==> src/rtl/disparity_out_packer.sv <==
// rtl/disparity_out_packer.sv - packs framed disparity pixels into fixed-width output words
// Frames start on pix_sof; the last word of a frame is zero-padded when the frame ends mid-word.
module disparity_out_packer #(
  parameter int pix_width    = 8,
  parameter int pix_per_word = 2,
  parameter int frame_pixels = 64
) (
  input  logic                              clk,
  input  logic                              reset_n,
  input  logic                              pix_valid,
  input  logic                              pix_sof,
  input  logic [pix_width-1:0]              pix_data,
  output logic                              out_valid,
  output logic [pix_width*pix_per_word-1:0] out_data,
  output logic                              frame_done,
  output logic                              sync_err,
  output logic [15:0]                       word_count
);

  localparam int word_w = pix_width * pix_per_word;
  localparam int cnt_w  = $clog2(frame_pixels + 1);
  localparam int slot_w = (pix_per_word > 1) ? $clog2(pix_per_word) : 1;
  localparam logic [cnt_w-1:0]  last_cnt  = cnt_w'(frame_pixels);
  localparam logic [slot_w-1:0] last_slot = slot_w'(pix_per_word - 1);

  typedef enum logic {IDLE, RUN} state_t;

  state_t              state, state_nxt;
  logic [cnt_w-1:0]    pix_cnt, pix_cnt_nxt;
  logic [slot_w-1:0]   slot_cnt, slot_cnt_nxt;
  logic [word_w-1:0]   shift_reg, shift_reg_nxt;
  logic [word_w-1:0]   out_data_nxt;
  logic                out_valid_nxt, frame_done_nxt, sync_err_nxt;
  logic                start, take;
  logic [slot_w-1:0]   cur_slot;
  logic [cnt_w-1:0]    cur_cnt;
  logic [word_w-1:0]   cur_word;

  always_ff @(posedge clk or negedge reset_n) begin
    if (!reset_n) begin
      state      <= IDLE;
      pix_cnt    <= '0;
      slot_cnt   <= '0;
      shift_reg  <= '0;
      out_valid  <= 1'b0;
      out_data   <= '0;
      frame_done <= 1'b0;
      sync_err   <= 1'b0;
      word_count <= '0;
    end else begin
      state      <= state_nxt;
      pix_cnt    <= pix_cnt_nxt;
      slot_cnt   <= slot_cnt_nxt;
      shift_reg  <= shift_reg_nxt;
      out_valid  <= out_valid_nxt;
      out_data   <= out_data_nxt;
      frame_done <= frame_done_nxt;
      sync_err   <= sync_err_nxt;
      if (out_valid_nxt) word_count <= word_count + 16'd1;
    end
  end

  always_comb begin
    state_nxt      = state;
    pix_cnt_nxt    = pix_cnt;
    slot_cnt_nxt   = slot_cnt;
    shift_reg_nxt  = shift_reg;
    out_data_nxt   = out_data;
    out_valid_nxt  = 1'b0;
    frame_done_nxt = 1'b0;

    // An SOF pixel always opens a fresh word and frame, discarding any partial word.
    start        = pix_valid && pix_sof;
    take         = start || (pix_valid && (state == RUN));
    sync_err_nxt = start && (state == RUN);
    cur_slot     = start ? '0 : slot_cnt;
    cur_cnt      = start ? cnt_w'(1) : pix_cnt + cnt_w'(1);
    cur_word     = start ? '0 : shift_reg;
    cur_word[int'(cur_slot)*pix_width +: pix_width] = pix_data;

    if (take) begin
      state_nxt     = RUN;
      pix_cnt_nxt   = cur_cnt;
      slot_cnt_nxt  = cur_slot + slot_w'(1);
      shift_reg_nxt = cur_word;
      if ((cur_slot == last_slot) || (cur_cnt == last_cnt)) begin
        out_valid_nxt = 1'b1;
        out_data_nxt  = cur_word;
        slot_cnt_nxt  = '0;
        shift_reg_nxt = '0;
      end
      if (cur_cnt == last_cnt) begin
        frame_done_nxt = 1'b1;
        state_nxt      = IDLE;
        pix_cnt_nxt    = '0;
      end
    end
  end

endmodule

==> config.mk <==
export PLATFORM = asap7
export DESIGN_NAME = disparity_out_packer
export DESIGN_NICKNAME = d
export VERILOG_FILES = /design/src/rtl/disparity_out_packer.sv
export SDC_FILE = /design/constraint.sdc
export NUM_CORES = 1
export LEC_CHECK = 0
export ABC_CLOCK_PERIOD_IN_PS = 500
export BUFFER_PORTS_ARGS = -buffer_cell BUFx2_ASAP7_75t_R
export CORE_MARGIN = 2.5
export CORE_UTILIZATION = 56
export CORNER = TC
export CTS_CLUSTER_DIAMETER = 5
export DETAILED_ROUTE_END_ITERATION = 7
export PLACE_DENSITY = 0.79
export SYNTH_ARGS = -nofsm -noshare
export SYNTH_HDL_FRONTEND = slang
export SYNTH_SLANG_ARGS = --single-unit
==> constraint.sdc <==
# times in ps, capacitances in fF
create_clock -name clk -period 500 [get_ports clk]
set_input_delay 100 -clock clk [delete_from_list [all_inputs] [get_ports clk]]
set_output_delay 100 -clock clk [all_outputs]
set_load 10 [all_outputs]
## After elaboration in Yosys (flattened, before gate mapping)

Cells that the tools add are included.

| storage, ports and cells | value |
|---|---|
| register bits after elaboration | 60 |
| bits of input ports | 12 |
| output and inout port bits | 35 |
| logic and storage cells | 34 |

| operators by class | value |
|---|---|
| add/subtract/negate cells | 4 |
| equality and inequality tests | 1 |
| shift operators | 2 |
| mux-type cells | 12 |
| reduce and logical (&&, ||, !) cells | 6 |

Operators with widths:

| kind | count |
|---|---|
| 4-bit negator with 33-bit output | 1 |
| 8-bit by 33-bit variable shift with 16-bit output, first input constant | 1 |
| 8-bit by 33-bit indexed part select with 16-bit output | 1 |
| 16-bit two-way mux | 2 |
| 16-bit by 1-bit adder with 16-bit output, second input constant | 1 |
| 16-bit bitwise mux | 1 |
| 7-bit two-way mux | 2 |
| 7-bit by 1-bit adder with 7-bit output, second input constant | 1 |
| 7-bit == test, second input constant | 1 |
| 1-bit two-way mux | 7 |
| 1-bit logical AND | 3 |
| 1-bit logical OR | 2 |
| 2-bit AND reduction | 1 |
| 1-bit adder, second input constant | 1 |

## Longest topological paths before layout

Gate-level depths: netlist of the first run.

| logic depth | value |
|---|---|
| depth after elaboration | 6 |
| mapped depth | 6 |
| depth with buffers taken out | 4 |

## Least setup slack after synthesis of the first run

No wires, ideal clock.

| timing | value |
|---|---|
| path type | input-to-reg |
| start | in pix_valid |
| end | reg word_count[11] |
| setup time | 26.2 ps |
| data arrival time | 290.7 ps |
| required time | 473.8 ps |
| setup slack | 183.1 ps |
| cell stages on the path | 6 |
| buffers on the path | 2 |
| cells stage by stage | BUFx3 > AO21x2 > OA31x2 > BUFx3 > OR5x1 > XNOR2x1 |

| between the ends | value |
|---|---|
| word-level cells in the longest chain between the ends | 6 |
| elaborated cells on any way between the ends | 9 |
| those cells by class | eq/ne: 1; mux: 4; reduce/logical: 4 |

Ends and longest elaborated chain:

| what | RTL line | RTL |
|---|---|---|
| from (decl) | 10 | `input logic pix_valid,` |
| 1-bit logical AND | 73 | `start = pix_valid && pix_sof;` |
| 7-bit two-way mux | 77 | `cur_cnt = start ? cnt_w'(1) : pix_cnt + cnt_w'(1);` |
| 7-bit == test | 86 | `if ((cur_slot == last_slot) \|\| (cur_cnt == last_cnt)) begin` |
| 1-bit logical OR | 86 |  |
| 1-bit two-way mux | 86 |  |
| 1-bit two-way mux (*) | 81 | `if (take) begin` |
| to (signal assigned) | 59 | `if (out_valid_nxt) word_count <= word_count + 16'd1;` |
| to (decl) | 17 | `output logic [15:0] word_count` |

Every way passes the cells marked *; elsewhere a longest branch is shown, timed or not.
A chain may end at the register's enable or synchronous reset.

## Final worst setup path of the first run

| timing | value |
|---|---|
| start | reg state |
| end | reg word_count[0] |

| between the ends | value |
|---|---|
| word-level cells in the longest chain between the ends | 3 |

Ends and longest elaborated chain:

| what | RTL line | RTL |
|---|---|---|
| from (decl) | 28 | `state_t state, state_nxt;` |
| from (signal assigned) | 51 | `state <= state_nxt;` |
| 1-bit logical AND | 74 | `take = start \|\| (pix_valid && (state == RUN));` |
| 1-bit logical OR | 74 |  |
| 1-bit two-way mux | 81 |  |

Every way passes these cells.

==> results of run 1 <==
critical path: stages (launching register included):
cell and delay, ps:
DFFASRHQNx1 87, INVx1 31, OAI21x1 76, NOR2x1 116, XNOR2x2 52
layout make-up:
type                       count  area, um2
inverter                      57       2.49
tap                           64       1.87
multi-input combinational    159       17.4
fill                         426       23.5
clock inverter                 2      0.146
tie                           60       2.62
sequential                    60       22.7
clock buffer                  14       1.52
timing repair buffer          50       3.76
synth_stat cells, drive strengths merged:
cell / number / area share [%]
AND2: 19 / 3.8
AND3: 12 / 2.4
AO21: 10 / 2.0
AO211: 2 / 1.1
AO22: 8 / 2.4
AOI21: 10 / 2.7
BUF: 15 / 2.6
DFFASRHQN: 60 / 52
INV: 57 / 5.7
NAND2: 17 / 3.4
NOR2: 2 / 0.40
NOR3: 1 / 0.37
OA21: 17 / 4.0
OA211: 2 / 0.53
OA31: 1 / 0.50
OAI21: 4 / 1.1
OR2: 1 / 0.20
OR3: 9 / 1.8
OR4: 19 / 4.5
OR5: 8 / 2.1
TIEHI: 1 / 0.10
XNOR2: 15 / 5.8
XOR2: 2 / 0.73
metrics by stage:
stage / utilization, % / cells / setup WS, ps / total power, W
6_report: 69.1 / 466 / 117 / 0.000474
3_3_place_gp: 66.9 / 450 / 106 / 0.000373
4_1_cts: 69.1 / 466 / 118 / 0.000476
2_1_floorplan: - / 351 / 183 / 0.000334
3_5_place_dp: 66.9 / 450 / 104 / 0.000375
5_1_grt: 69.1 / 466 / 104 / 0.000489
power groups by stage:
stage	Combinational, W	Sequential (W)	Clock, W
final	0.000203	0.000167	0.000104
after global routing	0.000211	0.000169	0.000109
after detailed placement	0.000204	0.000171	0
after floorplan	0.000167	0.000167	0
after CTS	0.000205	0.000167	0.000104
after global placement	0.000203	0.000170	0
placed cells by master, fill, tap and decap left out:
cell type | synthesis | routed
BUFx6f | 0 | 1
OR5x1 | 8 | 8
AO211x2 | 2 | 2
OR3x1 | 9 | 9
AND2x2 | 19 | 19
INVx3 | 0 | 2
BUFx10 | 0 | 3
AND3x1 | 12 | 12
DFFASRHQNx1 | 60 | 60
AO21x2 | 1 | 1
BUFx8 | 0 | 1
OR2x2 | 1 | 1
AO21x1 | 9 | 9
XOR2x2 | 2 | 2
OA31x2 | 1 | 1
OA211x2 | 2 | 2
AO22x1 | 8 | 8
XNOR2x1 | 8 | 8
TIEHIx1 | 1 | 60
INVx1 | 57 | 57
OR4x1 | 16 | 16
NOR2x1 | 2 | 2
OR4x2 | 3 | 3
BUFx2 | 11 | 56
OAI21x1 | 4 | 4
NOR3x1 | 1 | 1
OA21x2 | 17 | 17
BUFx3 | 4 | 3
AOI21x1 | 10 | 10
XNOR2x2 | 7 | 7
NAND2x1 | 17 | 17
cell families (layout without fill, tap and decap cells):
family | Yosys count | after routing
xor+xnor | 17 | 17
compound gates | 54 | 54
flops | 60 | 60
buf+inv | 72 | 123
other cells | 1 | 60
simple gates | 88 | 88
how the worst max path moves through the flow:
stage          startpoint        endpoint  slack [ps]
2_1_floorplan   pix_valid  word_count[11]         183
3_3_place_gp      pix_sof   word_count[0]         106
3_5_place_dp      pix_sof   word_count[0]         104
4_1_cts             state   word_count[0]         118
5_1_grt             state   word_count[0]         104
6_report            state   word_count[0]         117
metal layers:
metal  GRT usage [%]  share of wire (%)  vias up
M7                 0                  0        -
M6                 0                  0        0
M5              2.58                5.1        0
M4              1.70                9.6       39
M3              10.4                 50      192
M2              11.6                 35     1636
M1                 -                  -     1094
==> impl_metrics.json, run 1 <==
{
  "area_growth_pct": 19.9,
  "tritoncts": "done",
  "skew_ps": 5.97,
  "syn_area_um2": 43.8,
  "routed_wl_um": 846,
  "synth_cell_types": 27,
  "setup_violations": 0,
  "leakage_nw": 32.2,
  "startpoint_type": "register",
  "status": "finished, final reports clean",
  "crit_fanout": 22,
  "synthXorXnorAreaFrac_pct": 6.49,
  "wl_m4_um": 81,
  "hold_end": "shift_reg[5]",
  "ys_ff_latch": 60,
  "min-delay-start": "pix_data[5]",
  "vdd_drop_max_v": 0.00313,
  "required_ps": 544,
  "synth_warnings": 1,
  "wl_m2_um": 300,
  "antenna_cells": 0,
  "rows": 32,
  "grt_setup_unrepaired": "false",
  "grt_max_degree": 39,
  "design_area_um2": 52.5,
  "gp_congestion": 0.501,
  "holdWs_ps": 57.3,
  "dr.first_iter.drc_count": 89,
  "coreArea_um2": 76.0,
  "drc": 0,
  "grt-ovfl-total": 0,
  "drt_pass1_iterations": 4,
  "syn_area_per_cell_um2": 0.150,
  "vias": 2961,
  "ctsRootBufferMaster": "BUFx2",
  "hold_path.class": "in2reg",
  "synth_compound_area_share_pct": 14.2,
  "grt.total_usage_pct": 5.37,
  "p_switching_w": 0.000209,
  "die_area_um2": 192,
  "intPower_w": 0.000265,
  "place_hpwl_um": 628,
  "p_comb_share_pct": 42.8,
  "antenna_left": 0,
  "port_buffers": 46,
  "holdPathStages": 2,
  "max_freq_ghz": 2.61,
  "max_slew_margin_pct": 41.2,
  "grt_pass1_wl_um": 1350,
  "clkLatencyLatePin_ps": 62,
  "final_nets": 409,
  "fin_crit_sh_pct": 76.7,
  "worst-setup-path-type": "reg2reg",
  "vias_per_cell": 6.35,
  "dpl_cell_area_um2": 50.9,
  "hold_viol": 0,
  "grt_pass1_vias": 2711,
  "die-height_um": 13.8,
  "rr_startpoint": "state",
  "p_seq_share_pct": 35.3,
  "wl_per_cell_um": 1.82,
  "drv_slew": 0,
  "fin_crit_ps": 383,
  "cts_setup_buffers": 0,
  "postCtsResizedCells": 0,
  "drive_gt1_share_pct": 30.1,
  "cp.arrival_ps": 427,
  "worstSetupEndpointType": "register",
  "m3_length_um": 421,
  "synth-simple-area-share_pct": 19.0,
  "power-per-cell-area_nw_per_um2": 9020,
  "clkTransAtPathRegs_ps": 31,
  "tightest_slew_ps": 188,
  "rr_worst_depth": 4,
  "switching_share_pct": 44.0,
  "numCtsBuffers": 9,
  "synth_comb_area_leader": "simple AND/OR/NAND/NOR gates",
  "ctsHoldBuffers": 0,
  "ios": 47,
  "r2r_setup_slack_ps": 117,
  "fin_setup_tns_ps": 0,
  "drv_cap": 0,
  "htreeDepth": 3,
  "synthAdderAreaFrac_pct": 0,
  "cts_sinks": 60,
  "cts_buffer_depth": 2,
  "synth_cells": 292,
  "start_util_pct": 57.6,
  "die_w_um": 13.8,
  "timing.rr.end": "word_count[0]",
  "seq_area_frac_synth_pct": 51.9,
  "pwr-share-clk_pct": 21.9
}
(Power assumes the default switching activity.)
==> run 2, diff against run 1 <==
- ABC_CLOCK_PERIOD_IN_PS: 500 -> 390
- clock period: 500 -> 390 ps (I/O delays scaled with it)
==> run 2 against run 1 <==
Against the previous run: register-to-register slack got worse by 47 ps; flip-flop and latch count unchanged; clock power increased by 27%; count of clock-buffer cells in the layout increased by 1; final cell count increased by 0.21%; sequential power increased by 28%; combinational power increased by 29%; clock skew decreased by 0.11 ps; utilization increased by 0.27 points; first-iteration DRC count increased by 1.1%.
==> impl_metrics.json, run 2 (synthesis results as in run 1) <==
{
  "gp_congestion": 0.509,
  "final_util_pct": 69.4,
  "cts_setup_buffers": 0,
  "die_area_um2": 192,
  "grt.total_usage_pct": 5.37,
  "vias_per_cell": 6.32,
  "max_stage_delay_ps": 77,
  "power-per-cell-area_nw_per_um2": 11500,
  "grt_setup_unrepaired": "false",
  "m3_length_um": 410,
  "postCtsResizedCells": 0,
  "tritoncts": "done",
  "slowest_stage": "DFFASRHQNx1",
  "crit_fanout": 20,
  "status": "finished, final reports clean",
  "worst-setup-path-type": "reg2reg",
  "max_freq_ghz": 3.12,
  "required_ps": 435,
  "total_power_w": 0.000606,
  "place_hpwl_um": 629,
  "drv_slew": 0,
  "numCtsBuffers": 9,
  "hold_viol": 0,
  "max_slew_margin_pct": 57.3,
  "tightest_slew_ps": 137,
  "coreArea_um2": 76.0,
  "leakage_nw": 32.5,
  "routed_wl_um": 836,
  "antenna_left": 0,
  "drv_cap": 0,
  "routed.top_layer": "M5",
  "fin_crit_sh_pct": 82.2,
  "setup_violations": 0,
  "r2r_setup_slack_ps": 69,
  "die-height_um": 13.8,
  "htreeDepth": 3,
  "ctsRootBufferMaster": "BUFx2",
  "wl_per_cell_um": 1.79,
  "ios": 47,
  "grt_pass1_wl_um": 1360,
  "startpoint": "pix_cnt[1]",
  "wl_m2_um": 299,
  "area_growth_pct": 20.4,
  "timing.rr.end": "word_count[3]",
  "drt_pass1_iterations": 4,
  "port_buffers": 46,
  "drc": 0,
  "final_nets": 411,
  "antenna_cells": 0,
  "grt_pass1_vias": 2785,
  "die_w_um": 13.8,
  "fin_setup_tns_ps": 0,
  "rows": 32,
  "cts_buffer_depth": 2,
  "clkLatencyLatePin_ps": 61,
  "ctsHoldBuffers": 0,
  "drive_gt1_share_pct": 30.3,
  "grt_max_degree": 33,
  "start_util_pct": 57.6,
  "wl_m4_um": 78,
  "dr.first_iter.drc_count": 90,
  "vias": 2952,
  "cp.arrival_ps": 366,
  "skew_ps": 5.86,
  "worstSetupEndpointType": "register",
  "worstPathCellList": "OR4x1 -> OA31x2 -> BUFx6f -> OR5x1 -> XNOR2x2",
  "hold_path.class": "in2async",
  "holdWs_ps": 32.6,
  "vdd_drop_max_v": 0.00321,
  "clkTransAtPathRegs_ps": 30,
  "rr_worst_depth": 5,
  "cts_sinks": 60,
  "rr_startpoint": "pix_cnt[1]",
  "final_cell_mix": "DFFASRHQNx1, TIEHIx1, INVx1, BUFx2, AND2x2",
  "grt-ovfl-total": 0,
  "fin_crit_ps": 321,
  "startpoint_type": "register"
}
run 2: per-layer routing:
metal,track usage (%),vias to the layer above
M7,0,-
M6,0,0
M5,2.66,0
M4,2.02,44
M3,10.4,185
M2,11.2,1628
M1,-,1095
run 2: worst max-delay path by stage:
stage / slack, ps / cells after the start / endpoint
finish: 69 / 5 / word_count[3]
CTS: 72 / 5 / word_count[3]
detailed placement: 46 / 6 / word_count[3]
global placement: 51 / 6 / word_count[3]
global route: 62 / 5 / word_count[3]
floorplan: 95 / 6 / word_count[11]
run 2: final cells by class:
type / instances / area (um2)
Tie cell: 60 / 2.62
Clock buffer: 15 / 1.63
Sequential cell: 60 / 22.7
Tap cell: 64 / 1.87
Inverter: 57 / 2.49
Fill cell: 402 / 23.3
Timing Repair Buffer: 52 / 3.99
Multi-Input combinational cell: 159 / 17.4
run 2: per-stage QoR:
| step | instance area [um2] | cells | setup slack, ps |
|---|---|---|---|
| 2_1_floorplan | 46.4 | 351 | 95.1 |
| 5_1_grt | 52.8 | 467 | 61.7 |
| 3_5_place_dp | 51.1 | 452 | 46.2 |
| 6_report | 52.8 | 467 | 69.2 |
| 4_1_cts | 52.8 | 467 | 71.7 |
| 3_3_place_gp | 51.1 | 452 | 51.3 |
run 2: critical path: cells and delay by family (launching register included):
| family | cells | cell delay [ps] |
|---|---|---|
| AO/OA/AOI/OAI | 1 | 50 |
| XOR/XNOR | 1 | 30 |
| buffers and inverters | 1 | 35 |
| flip-flops | 1 | 77 |
| AND/OR/NAND/NOR | 2 | 107 |
run 2: power breakdown:
group,internal (W),total (W),leakage [nW],switching (W)
Combinational,0.0000837,0.000261,20.6,0.000177
Sequential,0.000189,0.000214,9.90,0.0000244
Clock,0.0000702,0.000132,1.94,0.0000613
Total,0.000343,0.000606,32.5,0.000263
